**config.mk**
```make
export PLATFORM = ihp-sg13g2
export DESIGN_NAME = spi_mux_master
export DESIGN_NICKNAME = d
export VERILOG_FILES = /design/src/rtl/spi_mux_master.sv
export SDC_FILE = /design/constraint.sdc
export NUM_CORES = 1
export LEC_CHECK = 0
export ABC_AREA = 1
export BUFFER_PORTS_ARGS = -buffer_cell sg13g2_buf_2
export CORE_MARGIN = 20
export CORE_UTILIZATION = 34
export DETAILED_ROUTE_END_ITERATION = 12
export SYNTH_ARGS = -nofsm -noshare
export SYNTH_HDL_FRONTEND = slang
export SYNTH_SLANG_ARGS = --single-unit
```
**constraint.sdc**
```tcl
create_clock -name clk_i -period 1.8 [get_ports clk_i]
set_input_delay 0.27 -clock clk_i [delete_from_list [all_inputs] [get_ports clk_i]]
set_output_delay 0.27 -clock clk_i [all_outputs]
set_load 0.01 [all_outputs]
```
**src/rtl/spi_mux_master.sv**
```systemverilog
// -----------------------------------------------------------------------------
// spi_mux_master
//
// SPI mode-0 master (CPOL=0, CPHA=0, MSB first) driving the LED output
// multiplexer's SPI slave port. Bytes arrive on a valid/ready stream and are
// serialised onto spi_ncs_o/spi_sck_o/spi_mosi_o. Chip select stays low across
// a burst until a byte flagged last has been shifted. spi_miso_i is sampled on
// every rising SCK edge and the received byte is returned once per byte.
//
// Parameters:
//   HALF_CYC  - clk cycles per SCK half-period (>=1)
//   SETUP_CYC - clk cycles from nCS falling to the first SCK rising edge (>=1)
//   HOLD_CYC  - clk cycles from the last SCK falling edge to nCS rising (>=1)
//   GAP_CYC   - minimum clk cycles nCS stays high between frames (>=1)
//
// Ports:
//   clk_i       system clock, sole clock domain
//   reset_i     synchronous, active-high reset
//   tx_data_i   byte to transmit
//   tx_last_i   final byte of the frame (sampled only on accept)
//   tx_valid_i  tx_data_i/tx_last_i valid
//   tx_ready_o  byte accepted this cycle when tx_valid_i=1
//   rx_data_o   byte shifted in from spi_miso_i, held until the next byte
//   rx_valid_o  one-cycle pulse, rx_data_o updated
//   busy_o      high from accept until the inter-frame gap ends
//   spi_ncs_o   chip select, active low
//   spi_sck_o   serial clock, idle low
//   spi_mosi_o  serial data out
//   spi_miso_i  serial data in (already synchronised or tied off externally)
// -----------------------------------------------------------------------------
module spi_mux_master #(
  parameter int unsigned HALF_CYC  = 4,
  parameter int unsigned SETUP_CYC = 2,
  parameter int unsigned HOLD_CYC  = 2,
  parameter int unsigned GAP_CYC   = 4
) (
  input  logic       clk_i,
  input  logic       reset_i,
  input  logic [7:0] tx_data_i,
  input  logic       tx_last_i,
  input  logic       tx_valid_i,
  output logic       tx_ready_o,
  output logic [7:0] rx_data_o,
  output logic       rx_valid_o,
  output logic       busy_o,
  output logic       spi_ncs_o,
  output logic       spi_sck_o,
  output logic       spi_mosi_o,
  input  logic       spi_miso_i
);

  localparam int unsigned MAX_HS  = (HALF_CYC > SETUP_CYC) ? HALF_CYC : SETUP_CYC;
  localparam int unsigned MAX_HG  = (HOLD_CYC > GAP_CYC) ? HOLD_CYC : GAP_CYC;
  localparam int unsigned MAX_CYC = (MAX_HS > MAX_HG) ? MAX_HS : MAX_HG;
  // The counter holds duration-1 down to 0, so it only needs to reach MAX_CYC-1.
  localparam int unsigned CNT_W   = (MAX_CYC > 1) ? $clog2(MAX_CYC) : 1;

  localparam logic [CNT_W-1:0] HALF_LD  = CNT_W'(HALF_CYC - 1);
  localparam logic [CNT_W-1:0] SETUP_LD = CNT_W'(SETUP_CYC - 1);
  localparam logic [CNT_W-1:0] HOLD_LD  = CNT_W'(HOLD_CYC - 1);
  localparam logic [CNT_W-1:0] GAP_LD   = CNT_W'(GAP_CYC - 1);

  typedef enum logic [2:0] {
    IDLE, SETUP, SCK_LO, SCK_HI, WAIT, HOLD, GAP
  } state_e;

  state_e           state_q;
  logic [CNT_W-1:0] cnt_q;
  logic [CNT_W-1:0] cnt_d;
  logic             cnt_zero;
  logic [2:0]       bit_cnt_q;
  logic [7:0]       tx_shift_q;
  logic [7:0]       rx_shift_q;
  logic             last_q;

  logic             tx_ready_q;
  logic [7:0]       rx_data_q;
  logic             rx_valid_q;
  logic             busy_q;
  logic             ncs_q;
  logic             sck_q;
  logic             mosi_q;

  // Down-count of the current phase; a phase ends on the cycle cnt_q is zero.
  assign cnt_zero = (cnt_q == '0);
  assign cnt_d    = cnt_q - CNT_W'(1);

  // NOTE: every register in this block, including the shift registers, is
  // assigned with <= so all of them see pre-edge values; blocking assignments
  // here would make the result depend on statement order.
  always_ff @(posedge clk_i) begin
    if (reset_i) begin
      state_q    <= IDLE;
      cnt_q      <= '0;
      bit_cnt_q  <= '0;
      tx_shift_q <= '0;
      rx_shift_q <= '0;
      last_q     <= 1'b0;
      tx_ready_q <= 1'b0;
      rx_data_q  <= '0;
      rx_valid_q <= 1'b0;
      busy_q     <= 1'b0;
      ncs_q      <= 1'b1;
      sck_q      <= 1'b0;
      mosi_q     <= 1'b0;
    end else begin
      rx_valid_q <= 1'b0;
      case (state_q)
        IDLE: begin
          if (tx_valid_i && tx_ready_q) begin
            tx_shift_q <= tx_data_i;
            last_q     <= tx_last_i;
            mosi_q     <= tx_data_i[7];
            ncs_q      <= 1'b0;
            tx_ready_q <= 1'b0;
            busy_q     <= 1'b1;
            bit_cnt_q  <= '0;
            cnt_q      <= SETUP_LD;
            state_q    <= SETUP;
          end else begin
            // Comes up one cycle after reset release.
            tx_ready_q <= 1'b1;
          end
        end

        SETUP, SCK_LO: begin
          if (cnt_zero) begin
            // Rising edge: capture MISO in the same cycle SCK goes high.
            sck_q      <= 1'b1;
            rx_shift_q <= {rx_shift_q[6:0], spi_miso_i};
            bit_cnt_q  <= bit_cnt_q + 3'd1;
            cnt_q      <= HALF_LD;
            state_q    <= SCK_HI;
          end else begin
            cnt_q <= cnt_d;
          end
        end

        SCK_HI: begin
          if (cnt_zero) begin
            sck_q <= 1'b0;
            // After 8 rising edges the 3-bit counter has wrapped back to zero.
            if (bit_cnt_q == 3'd0) begin
              rx_data_q  <= rx_shift_q;
              rx_valid_q <= 1'b1;
              if (last_q) begin
                // The final falling edge is the first HOLD cycle.
                cnt_q   <= HOLD_LD;
                state_q <= HOLD;
              end else begin
                tx_ready_q <= 1'b1;
                state_q    <= WAIT;
              end
            end else begin
              mosi_q     <= tx_shift_q[6];
              tx_shift_q <= {tx_shift_q[6:0], 1'b0};
              cnt_q      <= HALF_LD;
              state_q    <= SCK_LO;
            end
          end else begin
            cnt_q <= cnt_d;
          end
        end

        WAIT: begin
          // Unbounded: chip select is only released after a last byte.
          if (tx_valid_i && tx_ready_q) begin
            tx_shift_q <= tx_data_i;
            last_q     <= tx_last_i;
            mosi_q     <= tx_data_i[7];
            tx_ready_q <= 1'b0;
            cnt_q      <= HALF_LD;
            state_q    <= SCK_LO;
          end
        end

        HOLD: begin
          if (cnt_zero) begin
            ncs_q   <= 1'b1;
            cnt_q   <= GAP_LD;
            state_q <= GAP;
          end else begin
            cnt_q <= cnt_d;
          end
        end

        GAP: begin
          if (cnt_zero) begin
            tx_ready_q <= 1'b1;
            busy_q     <= 1'b0;
            state_q    <= IDLE;
          end else begin
            cnt_q <= cnt_d;
          end
        end

        default: state_q <= IDLE;
      endcase
    end
  end

  assign tx_ready_o = tx_ready_q;
  assign rx_data_o  = rx_data_q;
  assign rx_valid_o = rx_valid_q;
  assign busy_o     = busy_q;
  assign spi_ncs_o  = ncs_q;
  assign spi_sck_o  = sck_q;
  assign spi_mosi_o = mosi_q;

endmodule

```
==> impl_metrics.env, run 1 <==
export IMPL_dieArea_sq_um=20600
export IMPL_power_per_cell_area_nw_per_um2=642
export IMPL_drv_slew=0
export IMPL_ios=27
export IMPL_floorplan_initialDensity_pct=35.8
export IMPL_critPathCaptureType="flop"
export IMPL_grt_overflow=0
export IMPL_avgRoutedWirePerCell_um=17.8
export IMPL_synth_area_mux_share_pct=0
export IMPL_max_cap_viol_count=0
export IMPL_num_nets_final=338
export IMPL_syn_area_per_cell_sq_um=14.7
export IMPL_ys_warnings_count=1
export IMPL_p_leak_nw=376
export IMPL_synth_simple_gate_area_share_pct=23.4
export IMPL_synthesis_instances=247
export IMPL_finalHoldWorstSlack_ns=0.226
export IMPL_cp_slowest_cell="nand3_1"
export IMPL_clock_tree_buffer_depth=2
export IMPL_ant_nets_after_route=0
export IMPL_sequential_cell_area_sq_um=1860
export IMPL_worst_endpoint_arrival_ns=1.43
export IMPL_finalHoldViolCount=0
export IMPL_yosys_most_used_dff="dfrbpq_1"
export IMPL_firstDrtPassIters=4
export IMPL_tritoncts="done"
export IMPL_numPortBuffers=26
export IMPL_critPathMaxStageDelay_ns=0.28
export IMPL_synth_top_cell_area_share_pct=51.2
export IMPL_detail_route_wirelength_um=5800
export IMPL_worst_ir_drop_vdd_mv=4.62
export IMPL_dp_hpwl_um=4620
export IMPL_placement_cell_area_sq_um=4110
export IMPL_num_tap_cells=0
export IMPL_via_count=1690
export IMPL_nFillCells=662
export IMPL_grt_pass1_wl_um=9740
export IMPL_dominant_combinational_cell_family_by_area_after_synthesis="simple AND/OR/NAND/NOR gates"
export IMPL_clk_pin_slew_ns=0.04
export IMPL_layout_worst_path_cycle_share_pct=74.1
export IMPL_holdCritPathClass="in -> reg"
export IMPL_stdcell_area_sq_um=4250
export IMPL_synth_cells_most_frequent="a21oi_1 (40), dfrbpq_1 (38), inv_1 (31), nand2_1 (27), nor2_1 (27)"
export IMPL_grt_usage_pct=4.27
export IMPL_num_antenna_cells=0
export IMPL_cp_cell_sequence="nand3_1 > buf_1 > buf_1 > nor2b_1 > a21oi_1 > nor2b_1 > nor3_1"
export IMPL_synth_compound_gate_area_share_pct=16.4
export IMPL_rsz0062_at_grt="false"
export IMPL_result_of_the_run="finished clean"
export IMPL_antenna_violations_before_repair=0
export IMPL_worst_setup_timing_slack_at_the_placement_stage_ns=0.478
export IMPL_cts_resized=0
export IMPL_initialDrtViolationCount=76
export IMPL_maxSlewHeadroom_pct=89.6
export IMPL_cts_sinks=38
export IMPL_fp_dieW_um=143
export IMPL_yosys_cell_count_top_type="a21oi_1"
export IMPL_core_area_sq_um=10100
export IMPL_numCtsBuffers=9
export IMPL_criticalPathCategory="reg -> reg"
export IMPL_worst_clk_skew_ns=0.00428
export IMPL_finalCriticalPeriod_ns=1.33
export IMPL_mappedNetlistArea_sq_um=3630
export IMPL_drive_gt1_share_pct=14.2
export IMPL_cts_post_setup_buffers_inserted=0
export IMPL_drc=0
export IMPL_xor_xnor_fraction_of_synth_area_pct=0
export IMPL_maxClockFrequency_mhz=750
export IMPL_num_rows=26
export IMPL_largest_cells_by_area_after_synthesis="dfrbpq_1 (51%), a21oi_1 (10%), o21ai_1 (6.0%)"
export IMPL_grt_start_max_net_pins=9
export IMPL_number_of_global_route_vias_before_repair=1729
export IMPL_setup_worst_path_start_class="flop"
export IMPL_synth_cell_type_count=21
export IMPL_dieHeight_um=143
export IMPL_flow_area_growth_from_synthesis_pct=17.0
export IMPL_h_tree_lvl_count=3
export IMPL_timing_worst_slew_pin_value_ns=0.260
export IMPL_yosys_area_top_type="dfrbpq_1"
export IMPL_critPathRequiredTime_ns=1.90
export IMPL_cts_hold_buffers_added=0
export IMPL_gp_congestion=0.464
export IMPL_fin_setup_tns_ns=0
export IMPL_via_per_inst=5.20
export IMPL_seq_total_area_yosys_pct=51.2
export IMPL_final_critical_path_setup_slack_ns=0.466
export IMPL_setup_viol=0
export IMPL_postSynthRegisterBits=38
export IMPL_worst_skew_pair_latency_ns=0.23
export IMPL_worst_path_max_fanout=8
export IMPL_cts_root_buffer="buf_4"
export IMPL_multi_input_comb_area_sq_um=1440
export IMPL_drv_fanout=0
layout make-up:
class | instances | share of cell area [%]
Sequential cell | 38 | 43.8
Clock buffer | 9 | 3.07
Tie cell | 38 | 6.49
Clock inverter | 2 | 0.256
Inverter | 33 | 4.65
Timing Repair Buffer | 39 | 7.77
Multi-Input combinational cell | 166 | 34.0
final timing paths:
path         cells past startpoint             to  slack, ns         start
min reg2reg                      2   rx_data_o[7]       0.29  rx_data_o[7]
max reg2reg                      7  tx_shift_q[5]       0.47    state_q[1]
min                              2  tx_shift_q[3]       0.23       reset_i
max                              7  tx_shift_q[5]       0.47    state_q[1]
report_power, final:
part	internal [mW]	switching, mW	total, mW
Combinational	0.288	0.467	0.755
Clock	0.186	0.192	0.379
Sequential	1.48	0.110	1.59
Total	1.96	0.768	2.73
stage by stage:
step                      total power [mW]  std cells  util, %
after floorplan                       2.19        284        -
after global placement                2.36        314     40.5
after detailed placement              2.37        314     40.5
after CTS                             2.75        325     41.9
after global routing                  2.91        325     41.9
final                                 2.73        325     41.9
registers in the layout, indices dropped and copies added, names as in the netlist:
| name | count |
|---|---|
| bit_cnt_q | 3 |
| busy_o | 1 |
| cnt_q | 2 |
| last_q | 1 |
| rx_data_o | 8 |
| rx_shift_q | 8 |
| rx_valid_o | 1 |
| spi_mosi_o | 1 |
| spi_ncs_o | 1 |
| spi_sck_o | 1 |
| state_q | 3 |
| tx_ready_o | 1 |
| tx_shift_q | 7 |
critical path, delay by kind of cell, from the launching register on:
family / cells / cell delay [ns]
AO/OA/AOI/OAI: 1 / 0.05
buffers and inverters: 2 / 0.35
flip-flops: 1 / 0.27
AND/OR/NAND/NOR: 4 / 0.53
cells in the final DEF (no fill, tap or decap), types with 13 or more instances in the layout:
cell type and n:
a21oi_1 40, buf_1 13, buf_2 26, dfrbpq_1 38, inv_1 33, nand2_1 27
nor2_1 27, nor2b_1 17, o21ai_1 24, tiehi 38
layer usage:
metal	GRT usage, %	vias up	routed length [um]
Metal1	-	947	-
Metal2	11.0	724	3170
Metal3	6.60	19	2580
Metal4	0	0	53
Metal5	0	-	0
kinds of logic after synthesis:
kind of cell	after synthesis
AND/OR/NAND/NOR	101
AO/OA/AOI/OAI	65
buffers and inverters	42
flip-flops	38
other	1
Power figures use the tool's default switching activity.
==> run 2: changes to the inputs <==
- ABC_AREA: 1 -> 0
- clock period: 1.8 -> 1.1 ns (I/O delays scaled with it)
==> run 2 against run 1 <==
Area after synthesis shrank 1.0%. Global-route usage is 0.21 points higher. Worst setup slack worse by 0.43 ns. Combinational power grew 75%. Critical endpoint is now state_q[1].
==> impl_metrics.env, run 2 <==
export IMPL_h_tree_lvl_count=3
export IMPL_setup_worst_path_start_class="flop"
export IMPL_internal_power_mw=3.06
export IMPL_firstDrtPassIters=4
export IMPL_finalCriticalPeriod_ns=1.06
export IMPL_cts_hold_buffers_added=0
export IMPL_detail_route_wirelength_um=6420
export IMPL_grt_pass1_wl_um=9900
export IMPL_number_of_global_route_vias_before_repair=1661
export IMPL_maxSlewHeadroom_pct=92.0
export IMPL_worst_endpoint_arrival_ns=1.17
export IMPL_syn_area_per_cell_sq_um=17.1
export IMPL_antenna_violations_before_repair=0
export IMPL_num_antenna_cells=0
export IMPL_floorplan_initialDensity_pct=35.8
export IMPL_finalHoldViolCount=0
export IMPL_seq_total_area_yosys_pct=51.8
export IMPL_fp_dieW_um=143
export IMPL_layout_cells_most_common="tiehi"
export IMPL_power_per_cell_area_nw_per_um2=942
export IMPL_result_of_the_run="finished clean"
export IMPL_numCtsBuffers=9
export IMPL_via_per_inst=5.29
export IMPL_power_combinational_fraction_pct=31.4
export IMPL_tritoncts="done"
export IMPL_rsz0062_at_grt="true"
export IMPL_cts_sinks=38
export IMPL_finalHoldWorstSlack_ns=0.0837
export IMPL_ant_nets_after_route=0
export IMPL_criticalPathCategory="reg -> reg"
export IMPL_synth_cell_type_count=29
export IMPL_avgRoutedWirePerCell_um=21.0
export IMPL_synth_cells_most_frequent="nand2_1 (43), dfrbpq_1 (38), a21oi_1 (25), mux2_1 (15)"
export IMPL_num_rows=26
export IMPL_worst_clk_skew_ns=0.00724
export IMPL_critPathRequiredTime_ns=1.21
export IMPL_flow_area_growth_from_synthesis_pct=23.9
export IMPL_setup_viol=0
export IMPL_ios=27
export IMPL_drc=0
export IMPL_num_tap_cells=0
export IMPL_power_share_switching_pct=27.1
export IMPL_share_clk_of_total_power_pct=15.2
export IMPL_dp_hpwl_um=4790
export IMPL_yosys_area_top_type="dfrbpq_1"
export IMPL_p_leak_nw=359
export IMPL_drv_fanout=0
export IMPL_nFillCells=656
export IMPL_synth_top_cell_area_share_pct=51.8
export IMPL_worst_ir_drop_vdd_mv=6.14
export IMPL_yosys_most_used_dff="dfrbpq_1"
export IMPL_timing_worst_slew_pin_value_ns=0.199
export IMPL_critPathMaxStageDelay_ns=0.21
export IMPL_holdCritPathClass="in -> reg"
export IMPL_initialDrtViolationCount=51
export IMPL_via_count=1618
export IMPL_core_area_sq_um=10000
export IMPL_clock_tree_buffer_depth=2
export IMPL_worst_path_max_fanout=5
export IMPL_cp_cell_sequence="nor2_2 > buf_1 > nand2_1 > buf_1 > nand2_1 > nand3_1 > a21oi_1"
export IMPL_maxClockFrequency_mhz=941
export IMPL_layout_worst_path_cycle_share_pct=96.7
export IMPL_synthesis_instances=210
export IMPL_dieArea_sq_um=20400
export IMPL_power_share_sequential_pct=53.4
export IMPL_mappedNetlistArea_sq_um=3600
export IMPL_largest_cells_by_area_after_synthesis="dfrbpq_1 (52%), nand2_1 (8.7%), mux2_1 (7.6%)"
export IMPL_critPathCaptureType="flop"
export IMPL_numPortBuffers=26
export IMPL_switching_power_mw=1.14
export IMPL_clk_pin_slew_ns=0.05
export IMPL_ys_warnings_count=1
export IMPL_worst_skew_pair_latency_ns=0.23
export IMPL_max_cap_viol_count=0
export IMPL_drv_slew=0
export IMPL_grt_overflow=0
export IMPL_drive_gt1_share_pct=24.2
export IMPL_grt_usage_pct=4.47
export IMPL_yosys_cell_count_top_type="nand2_1"
export IMPL_grt_start_max_net_pins=9
export IMPL_gp_congestion=0.469
export IMPL_commonest_cells_after_routing_fill_and_taps_aside="tiehi (38), dfrbpq_1 (36), nand2_1 (35)"
export IMPL_num_nets_final=319
export IMPL_dieHeight_um=143
export IMPL_cts_root_buffer="buf_4"
export IMPL_fin_setup_tns_ns=0
export IMPL_postSynthRegisterBits=38
export IMPL_cp_slowest_cell="dfrbpq_2"
[run 2: cell families (layout without fill, tap and decap cells)]
group	after synthesis	after routing	synth area share (%)
DFF	38	38	51.8
buffers and inverters	18	77	6.36
and+or+nand+nor	92	92	21.4
xor gates and xnor gates	1	1	0.404
muxes	15	15	7.57
other	1	38	0.202
AOI/OAI and AO/OA	45	45	12.3
[run 2: path summary, 6_finish.rpt]
check             slack (ns)      endpoint         start  cells past startpoint
setup reg to reg        0.04    state_q[1]    state_q[0]                      7
hold / removal          0.08  rx_data_o[0]       reset_i                      2
hold reg to reg         0.30  rx_data_o[0]  rx_data_o[0]                      2
setup / recovery        0.04    state_q[1]    state_q[0]                      7
[run 2: power by group through the flow]
stage	Clock (mW)	Sequential [mW]	Combinational, mW
floorplan	0	2.23	0.865
global placement	0	2.25	1.19
detailed placement	0	2.26	1.19
CTS	0.658	2.23	1.21
global route	0.711	2.26	1.44
finish	0.637	2.24	1.32
[run 2: final cells by class]
| class | instances | area, sq um | share of cell area, % |
|---|---|---|---|
| Clock buffer | 9 | 131 | 2.93 |
| Multi-Input combinational cell | 153 | 1590 | 35.6 |
| Sequential cell | 38 | 1870 | 41.9 |
| Inverter | 7 | 38.1 | 0.855 |
| Tie cell | 38 | 276 | 6.19 |
| Timing Repair Buffer | 59 | 548 | 12.3 |
| Clock inverter | 2 | 10.9 | 0.244 |
[run 2: through the flow]
| stage | power [mW] | cells | worst slack (ns) | area [sq um] | util [%] |
|---|---|---|---|---|---|
| floorplan | 3.10 | 247 | 0.0325 | 3860 | - |
| global placement | 3.44 | 290 | 0.0395 | 4160 | 41.4 |
| detailed placement | 3.44 | 290 | 0.0316 | 4160 | 41.4 |
| CTS | 4.10 | 302 | 0.00303 | 4310 | 42.8 |
| global route | 4.41 | 306 | -0.0319 | 4450 | 44.3 |
| finish | 4.20 | 306 | 0.0368 | 4450 | 44.3 |
[run 2: repair_timing]
action                     CTS  global route
setup endpoints to repair    1            30
setup buffers                1             4
gates resized for setup      0            27
pin swaps                    0             9
[run 2: metal layers]
metal / vias up / routed length, um / track usage, %
Metal3: 20 / 2590 / 6.57
Metal1: 896 / - / -
Metal2: 702 / 3730 / 12.0
Metal5: - / 0 / 0
Metal4: 0 / 94 / 0
[run 2: critical path: cells and delay by family (launching register included)]
| kind | cells | cell delay, ns |
|---|---|---|
| and+or+nand+nor | 4 | 0.40 |
| buffers and inverters | 2 | 0.22 |
| DFF | 1 | 0.21 |
| AOI/OAI and AO/OA | 1 | 0.10 |
==> run 3: changes to the inputs <==
- RECOVER_POWER: not set -> 25
==> run 3 against run 2 <==
Worst hold slack better by 0.00061 ns. Core utilization is 0.14 points lower. Die area stayed put. Via count is 0.31% higher. Sequential share of layout area is 0.14 points higher. Sequential power hardly changed. Count of clock-buffer cells in the layout stayed put. Routed wire length hardly changed. Worst setup slack worse by 0.00077 ns. Clock skew hardly changed. Flip-flop and latch count stayed put. Design area is 0.33% lower. Critical path type unchanged. Highest routed layer is now Metal5.
==> impl_metrics.env, run 3 (synthesis gave the netlist of run 2 again) <==
export IMPL_numCtsBuffers=9
export IMPL_worst_clk_skew_ns=0.00719
export IMPL_num_nets_final=319
export IMPL_crit_path_start="state_q[0]"
export IMPL_power_combinational_fraction_pct=31.4
export IMPL_regToRegEndpoint="state_q[1]"
export IMPL_holdCritPathClass="in -> reg"
export IMPL_rsz0062_at_grt="true"
export IMPL_worst_r2r_path_depth=7
export IMPL_num_tap_cells=0
export IMPL_cp_slowest_cell="dfrbpq_2"
export IMPL_floorplan_initialDensity_pct=35.8
export IMPL_multi_input_comb_area_sq_um=1590
export IMPL_tritoncts="done"
export IMPL_cts_root_buffer="buf_4"
export IMPL_layout_cells_most_common="tiehi"
export IMPL_grt_overflow=0
export IMPL_power_share_sequential_pct=53.4
export IMPL_clock_tree_buffer_depth=2
export IMPL_worst_endpoint_arrival_ns=1.17
export IMPL_num_rows=26
export IMPL_drive_gt1_share_pct=21.6
export IMPL_cts_sinks=38
export IMPL_finalCriticalPeriod_ns=1.06
export IMPL_num_antenna_cells=0
export IMPL_r2r_setup_slack_ns=0.04
export IMPL_hold_path_startpoint="reset_i"
export IMPL_commonest_cells_after_routing_fill_and_taps_aside="tiehi (38), dfrbpq_1 (36), nand2_1 (35)"
export IMPL_setup_worst_path_start_class="flop"
export IMPL_switching_power_mw=1.14
export IMPL_dieHeight_um=143
export IMPL_nFillCells=655
export IMPL_final_critical_path_setup_slack_ns=0.0361
export IMPL_criticalPathCategory="reg -> reg"
export IMPL_detail_route_wirelength_um=6420
export IMPL_initialDrtViolationCount=51
export IMPL_layout_worst_path_cycle_share_pct=96.7
export IMPL_maxSlewHeadroom_pct=92.1
export IMPL_firstDrtPassIters=4
export IMPL_finalPower_mw=4.19
export IMPL_critPathMaxStageDelay_ns=0.21
export IMPL_grt_pass1_wl_um=9900
export IMPL_worst_setup_timing_slack_at_the_placement_stage_ns=0.0316
export IMPL_drv_slew=0
export IMPL_dp_hpwl_um=4790
export IMPL_p_leak_nw=359
export IMPL_core_area_sq_um=10000
export IMPL_fin_util_pct=44.2
export IMPL_clk_pin_slew_ns=0.05
export IMPL_fp_dieW_um=143
export IMPL_critPathRequiredTime_ns=1.20
export IMPL_numPortBuffers=26
export IMPL_hold_path_depth=2
export IMPL_grt_usage_pct=4.47
export IMPL_ant_nets_after_route=0
export IMPL_finalHoldViolCount=0
export IMPL_power_per_cell_area_nw_per_um2=945
export IMPL_ios=27
export IMPL_number_of_global_route_vias_before_repair=1661
export IMPL_setup_viol=0
export IMPL_power_share_switching_pct=27.1
export IMPL_timing_worst_slew_pin_value_ns=0.199
export IMPL_via_per_inst=5.30
export IMPL_dieArea_sq_um=20400
export IMPL_gp_congestion=0.469
export IMPL_worst_skew_pair_latency_ns=0.23
export IMPL_internal_power_mw=3.06
export IMPL_finalHoldWorstSlack_ns=0.0843
export IMPL_avgRoutedWirePerCell_um=21.0
export IMPL_critPathCaptureType="flop"
export IMPL_cp_cell_sequence="nor2_2 > buf_1 > nand2_1 > buf_1 > nand2_1 > nand3_1 > a21oi_1"
export IMPL_worst_ir_drop_vdd_mv=6.15
export IMPL_worst_path_max_fanout=5
export IMPL_critical_path_reg2reg_startpoint="state_q[0]"
export IMPL_flow_area_growth_from_synthesis_pct=23.5
export IMPL_via_count=1623
export IMPL_drv_fanout=0
export IMPL_worst_hold_path_endpoint="rx_data_o[0]"
export IMPL_h_tree_lvl_count=3
export IMPL_sequential_cell_area_sq_um=1870
export IMPL_result_of_the_run="finished clean"
export IMPL_grt_start_max_net_pins=9
export IMPL_antenna_violations_before_repair=0
export IMPL_drc=0
export IMPL_maxClockFrequency_mhz=940
export IMPL_share_clk_of_total_power_pct=15.2
export IMPL_max_cap_viol_count=0
## run 3: cell types whose count changed in the layout (fill, tap and decap cells not counted)
cell / previous run / this run
buf_1: 23 / 31
buf_2: 31 / 23
## run 3: cell type report
| type | instances | area share (%) |
|---|---|---|
| flip-flops and latches | 38 | 42.0 |
| tie cells | 38 | 6.21 |
| clock inverters | 2 | 0.245 |
| inverters | 7 | 0.858 |
| repair buffers | 59 | 12.0 |
| multi-input cells | 153 | 35.7 |
| clock buffers | 9 | 2.94 |
## run 3: power groups by stage
| stage | sequential (mW) | combinational [mW] | clock, mW |
|---|---|---|---|
| final | 2.24 | 1.32 | 0.637 |
| after global routing | 2.26 | 1.44 | 0.711 |
| after CTS | 2.23 | 1.21 | 0.658 |
| after detailed placement | 2.26 | 1.19 | 0 |
| after global placement | 2.25 | 1.19 | 0 |
| after floorplan | 2.23 | 0.865 | 0 |
## run 3: critical path: cells and delay by family (launching register included)
family / cells / cell delay [ns]
flip-flops: 1 / 0.21
AND/OR/NAND/NOR: 4 / 0.40
buffers and inverters: 2 / 0.22
AO/OA/AOI/OAI: 1 / 0.10
## run 3: per-stage QoR
stage	instances	TNS, ns	cell area, sq um
6_report	306	0	4440
5_1_grt	306	-0.379	4440
4_1_cts	302	0	4310
3_5_place_dp	290	0	4160
3_3_place_gp	290	0	4160
2_1_floorplan	247	0	3860
## run 3: how the worst max path moves through the flow
stage,endpoint,depth (start not counted)
6_report,state_q[1],7
3_3_place_gp,cnt_q[1],7
5_1_grt,rx_shift_q[6],8
3_5_place_dp,rx_shift_q[5],7
2_1_floorplan,spi_mosi_o,8
4_1_cts,bit_cnt_q[1],7
## run 3: timing repair
action / 4_1_cts / 5_1_grt
pin swaps: 0 / 9
hold buffers: 0 / 0
setup buffers: 1 / 4
setup endpoints to repair: 1 / 30
hold endpoints to repair: 0 / 0
gates resized for setup: 0 / 27
cloned: 0 / 0
## run 3: routing by layer
layer	track usage [%]	routed length, um	vias to the layer above
Metal1	-	-	897
Metal2	12.0	3710	704
Metal3	6.57	2580	20
Metal4	0	92	2
Metal5	0	26	-
